$ cat config.mk
export PLATFORM = ihp-sg13g2
export DESIGN_NAME = bcd_mod_counter
export DESIGN_NICKNAME = d
export VERILOG_FILES = /design/src/rtl/bcd_pkg.sv /design/src/rtl/bcd_digit.sv /design/src/rtl/bcd_mod_counter.sv
export SDC_FILE = /design/constraint.sdc
export NUM_CORES = 1
export LEC_CHECK = 0
export BUFFER_PORTS_ARGS = -buffer_cell sg13g2_buf_2
export CORE_AREA = 18 18 81 84
export CTS_CLUSTER_SIZE = 8
export DETAILED_ROUTE_END_ITERATION = 8
export DIE_AREA = 0 0 99 102
export PLACE_DENSITY_LB_ADDON = 0.15
export SYNTH_ARGS = -nofsm -noshare
export SYNTH_HDL_FRONTEND = slang
export SYNTH_SLANG_ARGS = --single-unit
$ cat constraint.sdc
create_clock -name clk -period 1.12 [get_ports clk]
set_input_delay 0 -clock clk [delete_from_list [all_inputs] [get_ports clk]]
set_output_delay 0 -clock clk [all_outputs]
set_load 0.02 [all_outputs]
$ cat src/rtl/bcd_pkg.sv
// bcd_pkg -- shared BCD helpers for the clock-field counters.
//   BCD_DIGIT_W : width of one BCD digit (4).
//   dec_to_bcd  : elaboration-time decimal -> packed BCD conversion.
//   bcd_valid   : 1 when every nibble of the vector is 0..9.
// Vectors are carried as a fixed 16-digit container; callers zero-extend
// or slice to their own width.
package bcd_pkg;

    localparam int BCD_DIGIT_W    = 4;
    localparam int BCD_MAX_DIGITS = 16;

    typedef logic [BCD_DIGIT_W*BCD_MAX_DIGITS-1:0] bcd_vec_t;

    function automatic bcd_vec_t dec_to_bcd(input int value, input int digits);
        bcd_vec_t r;
        int v;
        r = '0;
        v = value;
        for (int i = 0; i < BCD_MAX_DIGITS; i++) begin
            if (i < digits) begin
                r[i*BCD_DIGIT_W +: BCD_DIGIT_W] = 4'(v % 10);
                v = v / 10;
            end
        end
        return r;
    endfunction

    // Zero nibbles are valid, so a zero-extended narrower vector checks cleanly.
    function automatic logic bcd_valid(input bcd_vec_t vec);
        logic ok;
        ok = 1'b1;
        for (int i = 0; i < BCD_MAX_DIGITS; i++) begin
            if (vec[i*BCD_DIGIT_W +: BCD_DIGIT_W] > 4'd9) ok = 1'b0;
        end
        return ok;
    endfunction

endpackage

$ cat src/rtl/bcd_digit.sv
// bcd_digit -- one combinational BCD digit cell of the counter chain.
//   d      in  4  current digit (may be non-BCD after an unchecked load)
//   inc_in in  1  increment this digit (carry from the lower digit)
//   dec_in in  1  decrement this digit (borrow from the lower digit)
//   norm   out 4  digit with any non-BCD value clamped to 9
//   q      out 4  stepped digit (norm when neither inc_in nor dec_in)
//   co     out 1  carry out: incremented past 9
//   bo     out 1  borrow out: decremented past 0
// inc_in and dec_in are never asserted together by the top level.
module bcd_digit
    import bcd_pkg::*;
(
    input  logic [BCD_DIGIT_W-1:0] d,
    input  logic                   inc_in,
    input  logic                   dec_in,
    output logic [BCD_DIGIT_W-1:0] norm,
    output logic [BCD_DIGIT_W-1:0] q,
    output logic                   co,
    output logic                   bo
);

    always_comb begin
        // A non-BCD digit steps as if it held 9.
        norm = (d > 4'd9) ? 4'd9 : d;
        q    = norm;
        co   = 1'b0;
        bo   = 1'b0;
        if (inc_in) begin
            if (norm == 4'd9) begin
                q  = 4'd0;
                co = 1'b1;
            end else begin
                q = norm + 4'd1;
            end
        end else if (dec_in) begin
            if (norm == 4'd0) begin
                q  = 4'd9;
                bo = 1'b1;
            end else begin
                q = norm - 4'd1;
            end
        end
    end

endmodule

$ cat src/rtl/bcd_mod_counter.sv
// bcd_mod_counter -- N-digit BCD up/down counter with programmable modulus
// [MIN_VAL, MAX_VAL], RTC load path and chainable carry/borrow pulses.
// Optional load range/BCD checker: define BCD_COUNTER_LOAD_CHECK_EN.
// Ports:
//   clk      in  1         clock, rising edge
//   reset    in  1         synchronous active-high reset (out <- MIN_VAL)
//   enable   in  1         0 = load dato_rtc every cycle, 1 = count
//   dato_rtc in  4*DIGITS  BCD load value
//   up/down  in  1         user step requests
//   tick     in  1         timekeeping increment (prescaler or prior carry)
//   out      out 4*DIGITS  registered BCD count
//   carry    out 1         pulse: wrapped MAX_VAL -> MIN_VAL on increment
//   borrow   out 1         pulse: wrapped MIN_VAL -> MAX_VAL on decrement
//   load_err out 1         pulse: load rejected (checker builds only)
module bcd_mod_counter
    import bcd_pkg::*;
#(
    parameter int DIGITS  = 2,
    parameter int MIN_VAL = 0,
    parameter int MAX_VAL = 23
) (
    input  logic                          clk,
    input  logic                          reset,
    input  logic                          enable,
    input  logic [BCD_DIGIT_W*DIGITS-1:0] dato_rtc,
    input  logic                          up,
    input  logic                          down,
    input  logic                          tick,
    output logic [BCD_DIGIT_W*DIGITS-1:0] out,
    output logic                          carry,
    output logic                          borrow,
    output logic                          load_err
);

    localparam int W = BCD_DIGIT_W * DIGITS;

    // Packed BCD compares order the same as the decimal values they encode.
    localparam logic [W-1:0] MIN_BCD = W'(dec_to_bcd(MIN_VAL, DIGITS));
    localparam logic [W-1:0] MAX_BCD = W'(dec_to_bcd(MAX_VAL, DIGITS));

    logic inc, dec;
    assign inc = (up | tick) & ~down;
    assign dec = down & ~up & ~tick;

    logic [DIGITS-1:0][BCD_DIGIT_W-1:0] cur, norm, stepped;
    logic [DIGITS:0]                    cin, bin;

    assign cur    = out;
    assign cin[0] = inc;
    assign bin[0] = dec;

    genvar g;
    generate
        for (g = 0; g < DIGITS; g++) begin : g_digit
            bcd_digit u_digit (
                .d      (cur[g]),
                .inc_in (cin[g]),
                .dec_in (bin[g]),
                .norm   (norm[g]),
                .q      (stepped[g]),
                .co     (cin[g+1]),
                .bo     (bin[g+1])
            );
        end
    endgenerate

    logic [W-1:0] norm_v, step_v;
    assign norm_v = norm;
    assign step_v = stepped;

    // Whole-value wrap decisions. The >=/<= forms also catch out-of-range
    // values left by an unchecked load; the chain overflow terms only matter
    // if the modulus spans the full digit range.
    logic wrap_inc, wrap_dec;
    assign wrap_inc = (norm_v >= MAX_BCD) | cin[DIGITS];
    assign wrap_dec = (norm_v <= MIN_BCD) | bin[DIGITS];

    logic load_bad;
`ifdef BCD_COUNTER_LOAD_CHECK_EN
    assign load_bad = !bcd_valid(bcd_vec_t'(dato_rtc))
                    || (dato_rtc < MIN_BCD) || (dato_rtc > MAX_BCD);
`else
    assign load_bad = 1'b0;
`endif

    always_ff @(posedge clk) begin
        if (reset) begin
            out      <= MIN_BCD;
            carry    <= 1'b0;
            borrow   <= 1'b0;
            load_err <= 1'b0;
        end else if (!enable) begin
            carry    <= 1'b0;
            borrow   <= 1'b0;
            load_err <= load_bad;
            if (!load_bad) out <= dato_rtc;
        end else begin
            carry    <= 1'b0;
            borrow   <= 1'b0;
            load_err <= 1'b0;
            if (inc) begin
                if (wrap_inc) begin
                    out   <= MIN_BCD;
                    carry <= 1'b1;
                end else begin
                    out <= step_v;
                end
            end else if (dec) begin
                if (wrap_dec) begin
                    out    <= MAX_BCD;
                    borrow <= 1'b1;
                end else begin
                    out <= step_v;
                end
            end
        end
    end

endmodule

; ---- After elaboration in Yosys (flattened, before gate mapping)
; Cells that the tools add are included.
[op_classes]
n_addsub = 4
magnitude_cmp = 4
eq_ne = 3
n_mux = 26
bitwise_logic = 12
n_reduce_logical = 4
[op_table]
columns = op, n
row1 = 8-bit two-way mux, 5
row2 = 4-bit two-way mux, 9
row3 = 1-bit two-way mux, 12
row4 = 4-bit by 1-bit adder with 4-bit output (second input constant), 2
row5 = 4-bit equality test (second input constant), 2
row6 = 8-bit by 6-bit greater-or-equal comparator with 1-bit output (second input constant), 1
row7 = 4-bit > comparator (second input constant), 2
row8 = 8-bit by 1-bit less-or-equal comparator with 1-bit output (second input constant), 1
row9 = 4-bit logical NOT, 2
row10 = 4-bit by 1-bit subtractor with 4-bit output (second input constant), 2
row11 = 1-bit NOT, 6
row12 = 4-bit OR reduction, 1
row13 = 1-bit AND, 3
row14 = 3-bit by 1-bit != test with 1-bit output (second input constant), 1
row15 = 1-bit OR, 3
row16 = 3-bit OR reduction, 1
[word_totals]
reg_bits = 10
in_bits = 14
out_inout_bits = 11
elab_cells = 56

; ---- Longest topological paths before layout
; Gate-level depths: netlist of run 1.
[logic_depth]
depth_word = 13
depth_mapped = 7
mapped_depth_nobuf = 6

; ---- By module
; A second synthesis of run 1 with hierarchy kept.
[hier_totals]
cells_unflattened = 144
area_unflattened_um2 = 1749.0
[modules_own_cells]
columns = module, instances, cells_per_inst, area_per_inst_um2, seq_area_each_um2
row1 = bcd_mod_counter, 1, 76, 1099.5, 489.9
row2 = bcd_digit, 2, 34, 324.7, 0.0

; ---- Worst setup path after synthesis of run 1
; Ideal clock, no wire load.
[synth_path]
path_kind = register -> register
start = register out[1]
end = register out[4]
setup_time_ps = 138
arrival_time_ps = 1104
required_ps = 982
path_slack_ps = -122
stages_incl_launch_ff = 8
n_path_buf = 1
period_less_slack_ps = 1242
path_cell_list = dfrbpq_1 > buf_16 > nor4_2 > nand3_1 > o21ai_1 > xnor2_1 > nand3_1 > a221oi_1
[synth_between]
elab_chain_len = 13
word_cells_on_any_way = 23
cone_classes = order compare: 3 / eq/ne: 1 / mux: 16 / bitwise: 2 / reduce/logical: 1
[synth_rtl]
columns = item, line
row1 = "start, declared", bcd_mod_counter.sv:29  ; output logic [BCD_DIGIT_W*DIGITS-1:0] out,
row2 = "start signal, assigned", bcd_mod_counter.sv:96  ; if (!load_bad) out <= dato_rtc;
row3 = "start signal, assigned", bcd_mod_counter.sv:106  ; out <= step_v;
row4 = "start signal, assigned", bcd_mod_counter.sv:113  ; out <= step_v;
row5 = 4-bit > comparator, bcd_digit.sv:24  ; norm = (d > 4'd9) ? 4'd9 : d;
row6 = 4-bit two-way mux *, bcd_digit.sv:24
row7 = 4-bit logical NOT, bcd_digit.sv:36  ; if (norm == 4'd0) begin
row8 = 1-bit two-way mux, bcd_digit.sv:36
row9 = 1-bit two-way mux, bcd_digit.sv:35  ; end else if (dec_in) begin
row10 = 1-bit two-way mux, bcd_digit.sv:28  ; if (inc_in) begin
row11 = 1-bit two-way mux, bcd_digit.sv:35
row12 = 1-bit two-way mux, bcd_digit.sv:28
row13 = 1-bit OR, bcd_mod_counter.sv:76  ; assign wrap_dec = (norm_v <= MIN_BCD) | bin[DIGITS];
row14 = 8-bit two-way mux, bcd_mod_counter.sv:109  ; if (wrap_dec) begin
row15 = 8-bit two-way mux, bcd_mod_counter.sv:108  ; end else if (dec) begin
row16 = 8-bit two-way mux *, bcd_mod_counter.sv:101  ; if (inc) begin
row17 = 8-bit two-way mux *, bcd_mod_counter.sv:92  ; end else if (!enable) begin
; Every way passes the cells marked *; elsewhere a longest branch is shown, timed or not. The select of a mux whose other input is x is not followed.
; A chain may end at the register's enable or synchronous reset.

; ---- Worst setup path after layout of run 1
[layout_path]
start = register out[2]
end = register out[4]
; Same word-level chain as after synthesis.

==> results of run 1 <==
-- timing repair --
item	in CTS	in global routing
setup buffers	0	6
endpoints found under the hold margin	0	0
gates resized for setup	1	6
pin swaps	0	8
endpoints found under the setup margin	1	7
-- metal layers --
| metal | part of all wire (%) | GRT usage [%] | wire length [um] |
|---|---|---|---|
| Metal5 | 0 | 0 | 0 |
| Metal3 | 48 | 8.96 | 1750 |
| Metal4 | 3.1 | 0 | 114 |
| Metal2 | 49 | 12.6 | 1820 |
-- power breakdown --
group	internal (mW)	switching [mW]	total (mW)
sequential	0.519	0.0213	0.540
clock	0.0634	0.0812	0.145
combinational	0.144	0.174	0.319
total	0.727	0.277	1.00
-- state kept, by name (all words and copies together), names as in the netlist --
signal  cells
out         8
carry       1
borrow      1
-- worst max-delay path: cells and delay by family, from the launching register on --
| kind | cells | cell delay (ns) |
|---|---|---|
| DFF | 1 | 0.23 |
| AOI/OAI and AO/OA | 2 | 0.23 |
| xor gates and xnor gates | 1 | 0.13 |
| and+or+nand+nor | 3 | 0.38 |
-- cells in the mapped netlist --
library cell,count
and2_2,1
a221oi_1,8
a21oi_1,12
dfrbpq_1,10
a22oi_1,1
or2_1,3
nor2_1,12
nor3_1,4
nand2b_1,9
nor4_1,2
nand3b_1,2
nor4_2,1
nand4_1,3
buf_8,1
buf_1,4
buf_16,1
a21o_1,1
xor2_1,1
nor2b_1,4
inv_1,9
xnor2_1,5
tiehi,1
nand2_1,9
tielo,1
o21ai_1,8
nand3_1,7
buf_2,1
mux2_1,1
-- placed cells by master, fill, tap and decap left out, drive strengths merged --
master / synthesis / layout
a21o: 1 / 1
a21oi: 12 / 12
a221oi: 8 / 8
a22oi: 1 / 1
and2: 1 / 1
buf: 7 / 52
dfrbpq: 10 / 10
inv: 9 / 9
mux2: 1 / 1
nand2: 9 / 9
nand2b: 9 / 9
nand3: 7 / 7
nand3b: 2 / 2
nand4: 3 / 3
nor2: 12 / 12
nor2b: 4 / 4
nor3: 4 / 4
nor4: 3 / 3
o21ai: 8 / 8
or2: 3 / 3
tiehi: 1 / 10
tielo: 1 / 1
xnor2: 5 / 5
xor2: 1 / 1
-- per-stage QoR --
step	utilization [%]	area (um^2)	power (mW)	TNS [ns]
4_1_cts	48.6	1950	0.992	0
5_1_grt	50.2	2010	1.07	-0.266
3_5_place_dp	47.6	1910	0.847	0
2_1_floorplan	-	1670	0.761	-0.0315
3_3_place_gp	47.6	1910	0.845	0
6_report	50.2	2010	1.00	0
-- worst min-delay path by stage --
stage                      startpoint             endpoint  slack (ns)  cells after the start
after floorplan                 reset  out[7]$_SDFFE_PP0P_        0.05                      1
after global placement    dato_rtc[7]  out[7]$_SDFFE_PP0P_        0.18                      3
after detailed placement  dato_rtc[7]  out[7]$_SDFFE_PP0P_        0.19                      3
after CTS                 dato_rtc[7]  out[7]$_SDFFE_PP0P_       0.009                      3
after global routing            reset  out[0]$_SDFFE_PP0P_       0.009                      2
final                           reset  out[4]$_SDFFE_PP0P_        0.02                      2
-- kinds of logic (layout without fill, tap and decap cells) --
group / count (synthesis) / after routing / synth area share [%]
AOI/OAI and AO/OA: 30 / 30 / 20.1
other: 2 / 11 / 0.909
and+or+nand+nor: 57 / 57 / 31.9
buffers and inverters: 16 / 61 / 9.77
DFF: 10 / 10 / 30.7
muxes: 1 / 1 / 1.14
xor gates and xnor gates: 6 / 6 / 5.45
-- final cells by class --
class	instances	area (um^2)
fillers	251	2000
multi-input cells	94	947
flip-flops and latches	10	499
repair buffers	48	405
tie cells	11	79.8
inverters	9	49.0
clock buffers	4	34.5
==> flow_summary.ini, run 1 <==
[run_status]
outcome = finished clean

[clock_network]
cts_tree = built
insertion_delay_ns = 0.16
hold_buffers = 0
htreeDepth = 1
clk_path_buf_depth = 2
cts-root-buf = buf_2
cts.clk_slew.worst_paths_ns = 0.07
cts_sinks = 10
numCtsBuffers = 3

[critical_path]
crit_path_end = out[4]$_SDFFE_PP0P_
rrSetupSlack_ns = 0.02
critical_path_class = register to register
end_kind = register
critPathLaunchType = register
crit_chain = nor4_2, nand3_1, o21ai_1, xnor2_1, nand3_1, a221oi_1
r2r.worst_path.cells = 6
r2r_start = out[2]$_SDFFE_PP0P_
slowest_stage = dfrbpq_2
required_ns = 1.15
worstReg2RegEnd = out[4]$_SDFFE_PP0P_
cp_common_cell = nand3_1
cp.arrival_ns = 1.13
critPathLaunch = out[2]$_SDFFE_PP0P_
slowest_delay_ns = 0.23
worst-path-max-fanout = 6

[sta]
hold-worst-slack_ns = 0.0194
max_slew_margin_pct = 85.2
tightest_slew_ns = 0.371
min_period_ns = 1.10
timing.fmax_mhz = 906
grt_setup_unrepaired = yes
setup_ws_ns = 0.0165
hold_violations = 0
finalClockSkew_ns = 0.00323
setup_viol = 0
period_share_pct = 98.5
drv_slew = 0
drv_fanout = 0

[detailed_routing]
drt_iter0_drc = 85
first_pass_iters = 4
drc = 0
via_per_inst = 5.72
wire_per_inst_um = 20.9
num_vias = 1006
postRouteAntennaNets = 0
routed_wl_um = 3680

[synthesis]
ys_seq_area_share_pct = 30.7
synth_top_area_share_pct = 30.7
synthCells = 122
synth.largest_area_cell = dfrbpq_1
synth_area_per_cell_um2 = 13.1
yosysWarnings = 1
synth_seq_cells = 10
yosysUniqueCellTypes = 28
syn_area_um2 = 1600
synth_area_leaders = dfrbpq_1 31%, a221oi_1 7.3%, a21oi_1 6.8%

[layout]
nNetsFinal = 191
syn_to_final_growth_pct = 26.1
n_antenna_cell = 0
stdcell_count = 176
drive_above_1_share_pct = 22.2

[global_route]
grt_remaining_overflow = 0
grt_max_degree = 9
grtUsageTotal_pct = 5.30
first_global_vias = 1033
antenna_found_initial = 0
grt_pass1_wl_um = 6060

[run]
max_cap_violations = 0

[die]
die_area_um2 = 10100
core-area_um2 = 4010
fp.dieH_um = 102
start_util_pct = 39.8
io_pins = 25
die_w_um = 99
rows = 17
taps = 0

[placed_design]
place_congestion = 0.477
place_ws_ns = 0.00312
dp_hpwl_um = 3070
io_buffers = 23
placed_cells = 166

[power]
leakage_nw = 132
irDropWorstVdd_v = 0.00271
p_per_area_nw_per_um2 = 498

[worst_hold_path]
worst_hold_path_type = primary input to register
Power figures use the tool's default switching activity.
==> inputs of run 2 (changes only) <==
--- a/config.mk
+++ b/config.mk
@@ -6,6 +6,7 @@
 export NUM_CORES = 1
 export LEC_CHECK = 0
 export BUFFER_PORTS_ARGS = -buffer_cell sg13g2_buf_2
+export CAP_MARGIN = 20
 export CORE_AREA = 18 18 81 84
 export CTS_CLUSTER_SIZE = 8
 export DETAILED_ROUTE_END_ITERATION = 8
==> constraint.sdc (replaced) <==
create_clock -name clk -period 1.3 [get_ports clk]
set_input_delay 0 -clock clk [delete_from_list [all_inputs] [get_ports clk]]
set_output_delay 0 -clock clk [all_outputs]
set_load 0.02 [all_outputs]
==> run 2 against run 1 <==
Global-route usage decreased by 0.24 points. Register-to-register slack improved by 0.099 ns. Critical path depth is the same. Via count down 8.2%. Largest cell class unchanged. Highest routed layer unchanged.
==> flow_summary.ini, run 2 (synthesis results as in run 1) <==
[sta]
min_period_ns = 1.18
max_slew_margin_pct = 86.9
timing.fmax_mhz = 844
finalClockSkew_ns = 0.00625
hold_violations = 0
tns_ns = 0
setup_ws_ns = 0.115
drv_slew = 0
grt_setup_unrepaired = no
tightest_slew_ns = 0.329
hold-worst-slack_ns = 0.00754
drv_fanout = 0
period_share_pct = 91.1
setup_viol = 0

[global_route]
grt_remaining_overflow = 0
antenna_found_initial = 0
grt_pass1_wl_um = 5710
first_global_vias = 921
grt_max_degree = 9
grtUsageTotal_pct = 5.06

[run_status]
outcome = finished clean

[detailed_routing]
first_pass_iters = 4
postRouteAntennaNets = 0
drc = 0
num_vias = 924
routed_wl_um = 3480
drt_iter0_drc = 58
via_per_inst = 5.67
wire_per_inst_um = 21.3

[critical_path]
required_ns = 1.31
critical_path_class = register to register
slowest_stage = dfrbpq_1
worst-path-max-fanout = 7
critPathLaunchType = register
cp_common_cell = a221oi_1
crit_chain = buf_1, inv_1, o21ai_1, a221oi_1, nand3b_1, a221oi_1
end_kind = register
slowest_delay_ns = 0.25
cp.arrival_ns = 1.20

[layout]
mostFrequentLayoutCell = buf_2
nNetsFinal = 179
syn_to_final_growth_pct = 19.8
top_register = out
stdcell_count = 163
drive_above_1_share_pct = 18.4
n_antenna_cell = 0
fin_area_um2 = 1910
largestRegisters = out (8), borrow (1), carry (1)
num-fill-cells = 260
fin_util_pct = 47.7
largest_reg_flops = 8
most-common-layout-cells = 27 x buf_2, 12 x nor2_1, 12 x a21oi_1

[placed_design]
placed_cells = 159
place_ws_ns = 0.108
dp_hpwl_um = 2870
placed_cell_area_um2 = 1870
place_congestion = 0.467
io_buffers = 23

[die]
taps = 0
io_pins = 25
die_w_um = 99
start_util_pct = 39.8
core-area_um2 = 4010
fp.dieH_um = 102
die_area_um2 = 10100
rows = 17

[clock_network]
cts.clk_slew.worst_paths_ns = 0.07
clk_path_buf_depth = 2
cts_tree = built
cts-root-buf = buf_2
insertion_delay_ns = 0.16
numCtsBuffers = 3
post-cts-setup-buffer-count = 0
cts_sinks = 10
htreeDepth = 1

[power]
p_sw_share_pct = 27.5
p_per_area_nw_per_um2 = 434
total_power_mw = 0.830
p_int_mw = 0.601
p_sw_mw = 0.229
seq_power_share_pct = 55.6
combPwrFrac_pct = 30.6
leakage_nw = 136
clkPwrFrac_pct = 13.8
irDropWorstVdd_v = 0.00362

[run]
max_cap_violations = 0

[worst_hold_path]
worst_hold_path_type = primary input to register
==> run 2: timing repair <==
item,4_1_cts,5_1_grt
endpoints found under the hold margin,0,1
setup endpoints to repair,0,1
hold buffers,0,1
gates resized for setup,0,1
==> run 2: area by class of cell <==
class                   count  area [um^2]  share of cell area, %
multi-input cells          94          936                   49.0
tie cells                  11         79.8                   4.17
flip-flops and latches     10          490                   25.6
repair buffers             36          330                   17.3
clock buffers               3         27.2                   1.42
inverters                   9         49.0                   2.56
==> run 2: per-layer routing <==
layer,up-vias,GRT usage [%],routed length [um]
Metal1,506,-,-
Metal2,401,12.6,1810
Metal3,17,8.10,1570
Metal4,0,0,92
Metal5,-,0,0
==> run 2: final timing paths <==
kind / startpoint / to / slack [ns] / cells past startpoint
max reg2reg: out[3]$_SDFFE_PP0P_ / out[3]$_SDFFE_PP0P_ / 0.12 / 6
min: reset / out[1]$_SDFFE_PP0P_ / 0.008 / 2
min reg2reg: out[6]$_SDFFE_PP0P_ / out[6]$_SDFFE_PP0P_ / 0.39 / 2
max: out[3]$_SDFFE_PP0P_ / out[3]$_SDFFE_PP0P_ / 0.12 / 6
==> run 2: power groups by stage <==
stage | clock [mW] | sequential, mW | combinational [mW]
6_report | 0.115 | 0.462 | 0.254
5_1_grt | 0.138 | 0.463 | 0.283
4_1_cts | 0.120 | 0.461 | 0.252
3_5_place_dp | 0 | 0.469 | 0.251
3_3_place_gp | 0 | 0.468 | 0.250
2_1_floorplan | 0 | 0.480 | 0.173
==> run 2: critical path: cells and delay by family (launching register included) <==
family | cells | cell delay [ns]
buf+inv | 2 | 0.26
compound gates | 3 | 0.38
flops | 1 | 0.25
simple gates | 1 | 0.14
==> inputs of run 3 (changes only) <==
--- a/config.mk
+++ b/config.mk
@@ -12,6 +12,8 @@
 export DETAILED_ROUTE_END_ITERATION = 8
 export DIE_AREA = 0 0 99 102
 export PLACE_DENSITY_LB_ADDON = 0.15
+export SKIP_CTS_REPAIR_TIMING = 1
 export SYNTH_ARGS = -nofsm -noshare
 export SYNTH_HDL_FRONTEND = slang
+export SYNTH_HIERARCHICAL = 1
 export SYNTH_SLANG_ARGS = --single-unit
==> run 3 against run 2 <==
The run now ends with negative setup slack unresolved. Largest power group unchanged. Core utilization grew 13 points. Highest routed layer unchanged. Critical path type unchanged. Largest cell class unchanged. Maximum frequency down 13%. Total power up 9.9%. Via count increased by 38%. Design area rose by 28%. Clock skew up 0.00091 ns.
==> flow_summary.ini, run 3 <==
[die]
die_area_um2 = 10100
fp.dieH_um = 102
core-area_um2 = 4010
die_w_um = 99
taps = 0
io_pins = 25
start_util_pct = 43.6
rows = 17

[layout]
stdcell_count = 226
n_antenna_cell = 0
top_register = out
drive_above_1_share_pct = 23.0
most-common-layout-cells = 45 x buf_1, 30 x buf_2, 22 x nand2_1
syn_to_final_growth_pct = 40.2
largest_reg_flops = 8
mostFrequentLayoutCell = buf_1
largestRegisters = out (8), borrow (1), carry (1)
num-fill-cells = 241
nNetsFinal = 241

[sta]
setup_ws_ns = -0.0650
min_period_ns = 1.36
max_slew_margin_pct = 90.8
period_share_pct = 105
drv_fanout = 0
timing.fmax_mhz = 733
grt_setup_unrepaired = yes
tightest_slew_ns = 0.232
setup_viol = 7
drv_slew = 0
hold-worst-slack_ns = 0.0241
hold_violations = 0
finalClockSkew_ns = 0.00716

[critical_path]
worst-path-max-fanout = 5
critPathLaunchType = register
cp.arrival_ns = 1.40
slowest_stage = dfrbpq_2
end_kind = register
slowest_delay_ns = 0.21
critPathTopFamily = simple AND/OR/NAND/NOR gates
critPathLaunch = out[2]$_SDFFE_PP0P_
required_ns = 1.34
crit_chain = nor2_2, buf_1, and3_1, nand2b_2, nor2_2, and3_1, a21oi_2, or2_2, a21oi_2, a221oi_1
critical_path_class = register to register
cp_num_buf_inv = 1
r2r_start = out[2]$_SDFFE_PP0P_

[synthesis]
ys_seq_area_share_pct = 28.0
dominantRegCellSynth = dfrbpq_1
yosysWarnings = 5
synth_area_leaders = dfrbpq_1 28%, nand2_1 9.5%, a221oi_1 9.1%
synthCells = 144
synth_seq_cells = 10
syn_area_um2 = 1750
synth.most_common_cell = nand2_1
synth_area_per_cell_um2 = 12.1
synth_top_area_share_pct = 28.0
yosysUniqueCellTypes = 28
synth_common_cells = 23 x nand2_1, 16 x inv_1, 11 x a221oi_1, 11 x o21ai_1
synth.largest_area_cell = dfrbpq_1

[global_route]
grt_max_degree = 9
grt_pass1_wl_um = 7620
grtUsageTotal_pct = 6.58
first_global_vias = 1299
antenna_found_initial = 0
grt_remaining_overflow = 0

[detailed_routing]
postRouteAntennaNets = 0
via_per_inst = 5.63
first_pass_iters = 4
routed_wl_um = 4580
drc = 0
num_vias = 1273
wire_per_inst_um = 20.2
drt_iter0_drc = 197

[clock_network]
cts-root-buf = buf_2
htreeDepth = 1
cts.clk_slew.worst_paths_ns = 0.07
cts_tree = built
clk_path_buf_depth = 2
cts_sinks = 10
insertion_delay_ns = 0.17
numCtsBuffers = 3

[placed_design]
io_buffers = 23
dp_hpwl_um = 3720
placed_cells = 217
place_congestion = 0.502
place_ws_ns = -0.0739

[power]
p_per_area_nw_per_um2 = 372
leakage_nw = 107
total_power_mw = 0.912
irDropWorstVdd_v = 0.00553

[run_status]
outcome = complete, but fails checks
violations = negative setup slack

[run]
max_cap_violations = 0

[worst_hold_path]
hp-start = enable
worst_hold_path_type = primary input to register
run 3: changes by cell type after synthesis, sizes merged, moves of 3 or more:
cell	before	now
nand2	9	23
inv	9	16
a221oi	8	11
buf	7	4
nand3	7	10
nand4	3	0
o21ai	8	11
or3	0	3
xnor2	5	2
run 3: final cells by class:
| cell class | count | area (um^2) | share of cell area [%] |
|---|---|---|---|
| Multi-Input combinational cell | 112 | 1150 | 46.9 |
| Timing Repair Buffer | 73 | 604 | 24.6 |
| Sequential cell | 10 | 495 | 20.2 |
| Inverter | 16 | 88.9 | 3.62 |
| Tie cell | 11 | 79.8 | 3.25 |
| Clock buffer | 4 | 34.5 | 1.41 |
run 3: worst register-to-register path, stage delays in order, from the launching register on:
cell and delay [ns]:
dfrbpq_2 0.21, nor2_2 0.10, buf_1 0.09, and3_1 0.13
nand2b_2 0.06, nor2_2 0.06, and3_1 0.14, a21oi_2 0.05
or2_2 0.16, a21oi_2 0.13, a221oi_1 0.12
run 3: power breakdown:
group          switching [mW]  internal (mW)
sequential             0.0127          0.444
clock                  0.0716         0.0547
combinational           0.186          0.143
run 3: cell families after synthesis:
kind of cell | Yosys count | synth area share (%)
buffers and inverters | 20 | 6.74
flip-flops | 10 | 28.0
other | 2 | 0.830
AND/OR/NAND/NOR | 71 | 36.6
XOR/XNOR | 3 | 2.49
AO/OA/AOI/OAI | 36 | 23.0
multiplexers | 2 | 2.28
run 3: path summary, 6_finish.rpt:
check / to / slack, ns / cells past startpoint
setup reg to reg: out[7]$_SDFFE_PP0P_ / -0.06 / 10
setup / recovery: out[7]$_SDFFE_PP0P_ / -0.06 / 10
hold reg to reg: out[3]$_SDFFE_PP0P_ / 0.36 / 2
hold / removal: borrow$_SDFF_PP0_ / 0.02 / 3
run 3: metrics by stage:
stage,instance area [um^2],setup TNS [ns],utilization [%]
final,2450,-0.314,61.2
after global routing,2450,-1.32,61.2
after CTS,2370,-0.446,59.1
after detailed placement,2340,-0.508,58.2
after global placement,2340,-0.00465,58.2
after floorplan,1830,-0.183,-
run 3: routing by layer:
| layer | vias up | GRT usage (%) | routed length (um) |
|---|---|---|---|
| Metal1 | 663 | - | - |
| Metal2 | 557 | 16.4 | 2530 |
| Metal3 | 53 | 9.85 | 1810 |
| Metal4 | 0 | 0.846 | 235 |
| Metal5 | - | 0 | 0 |
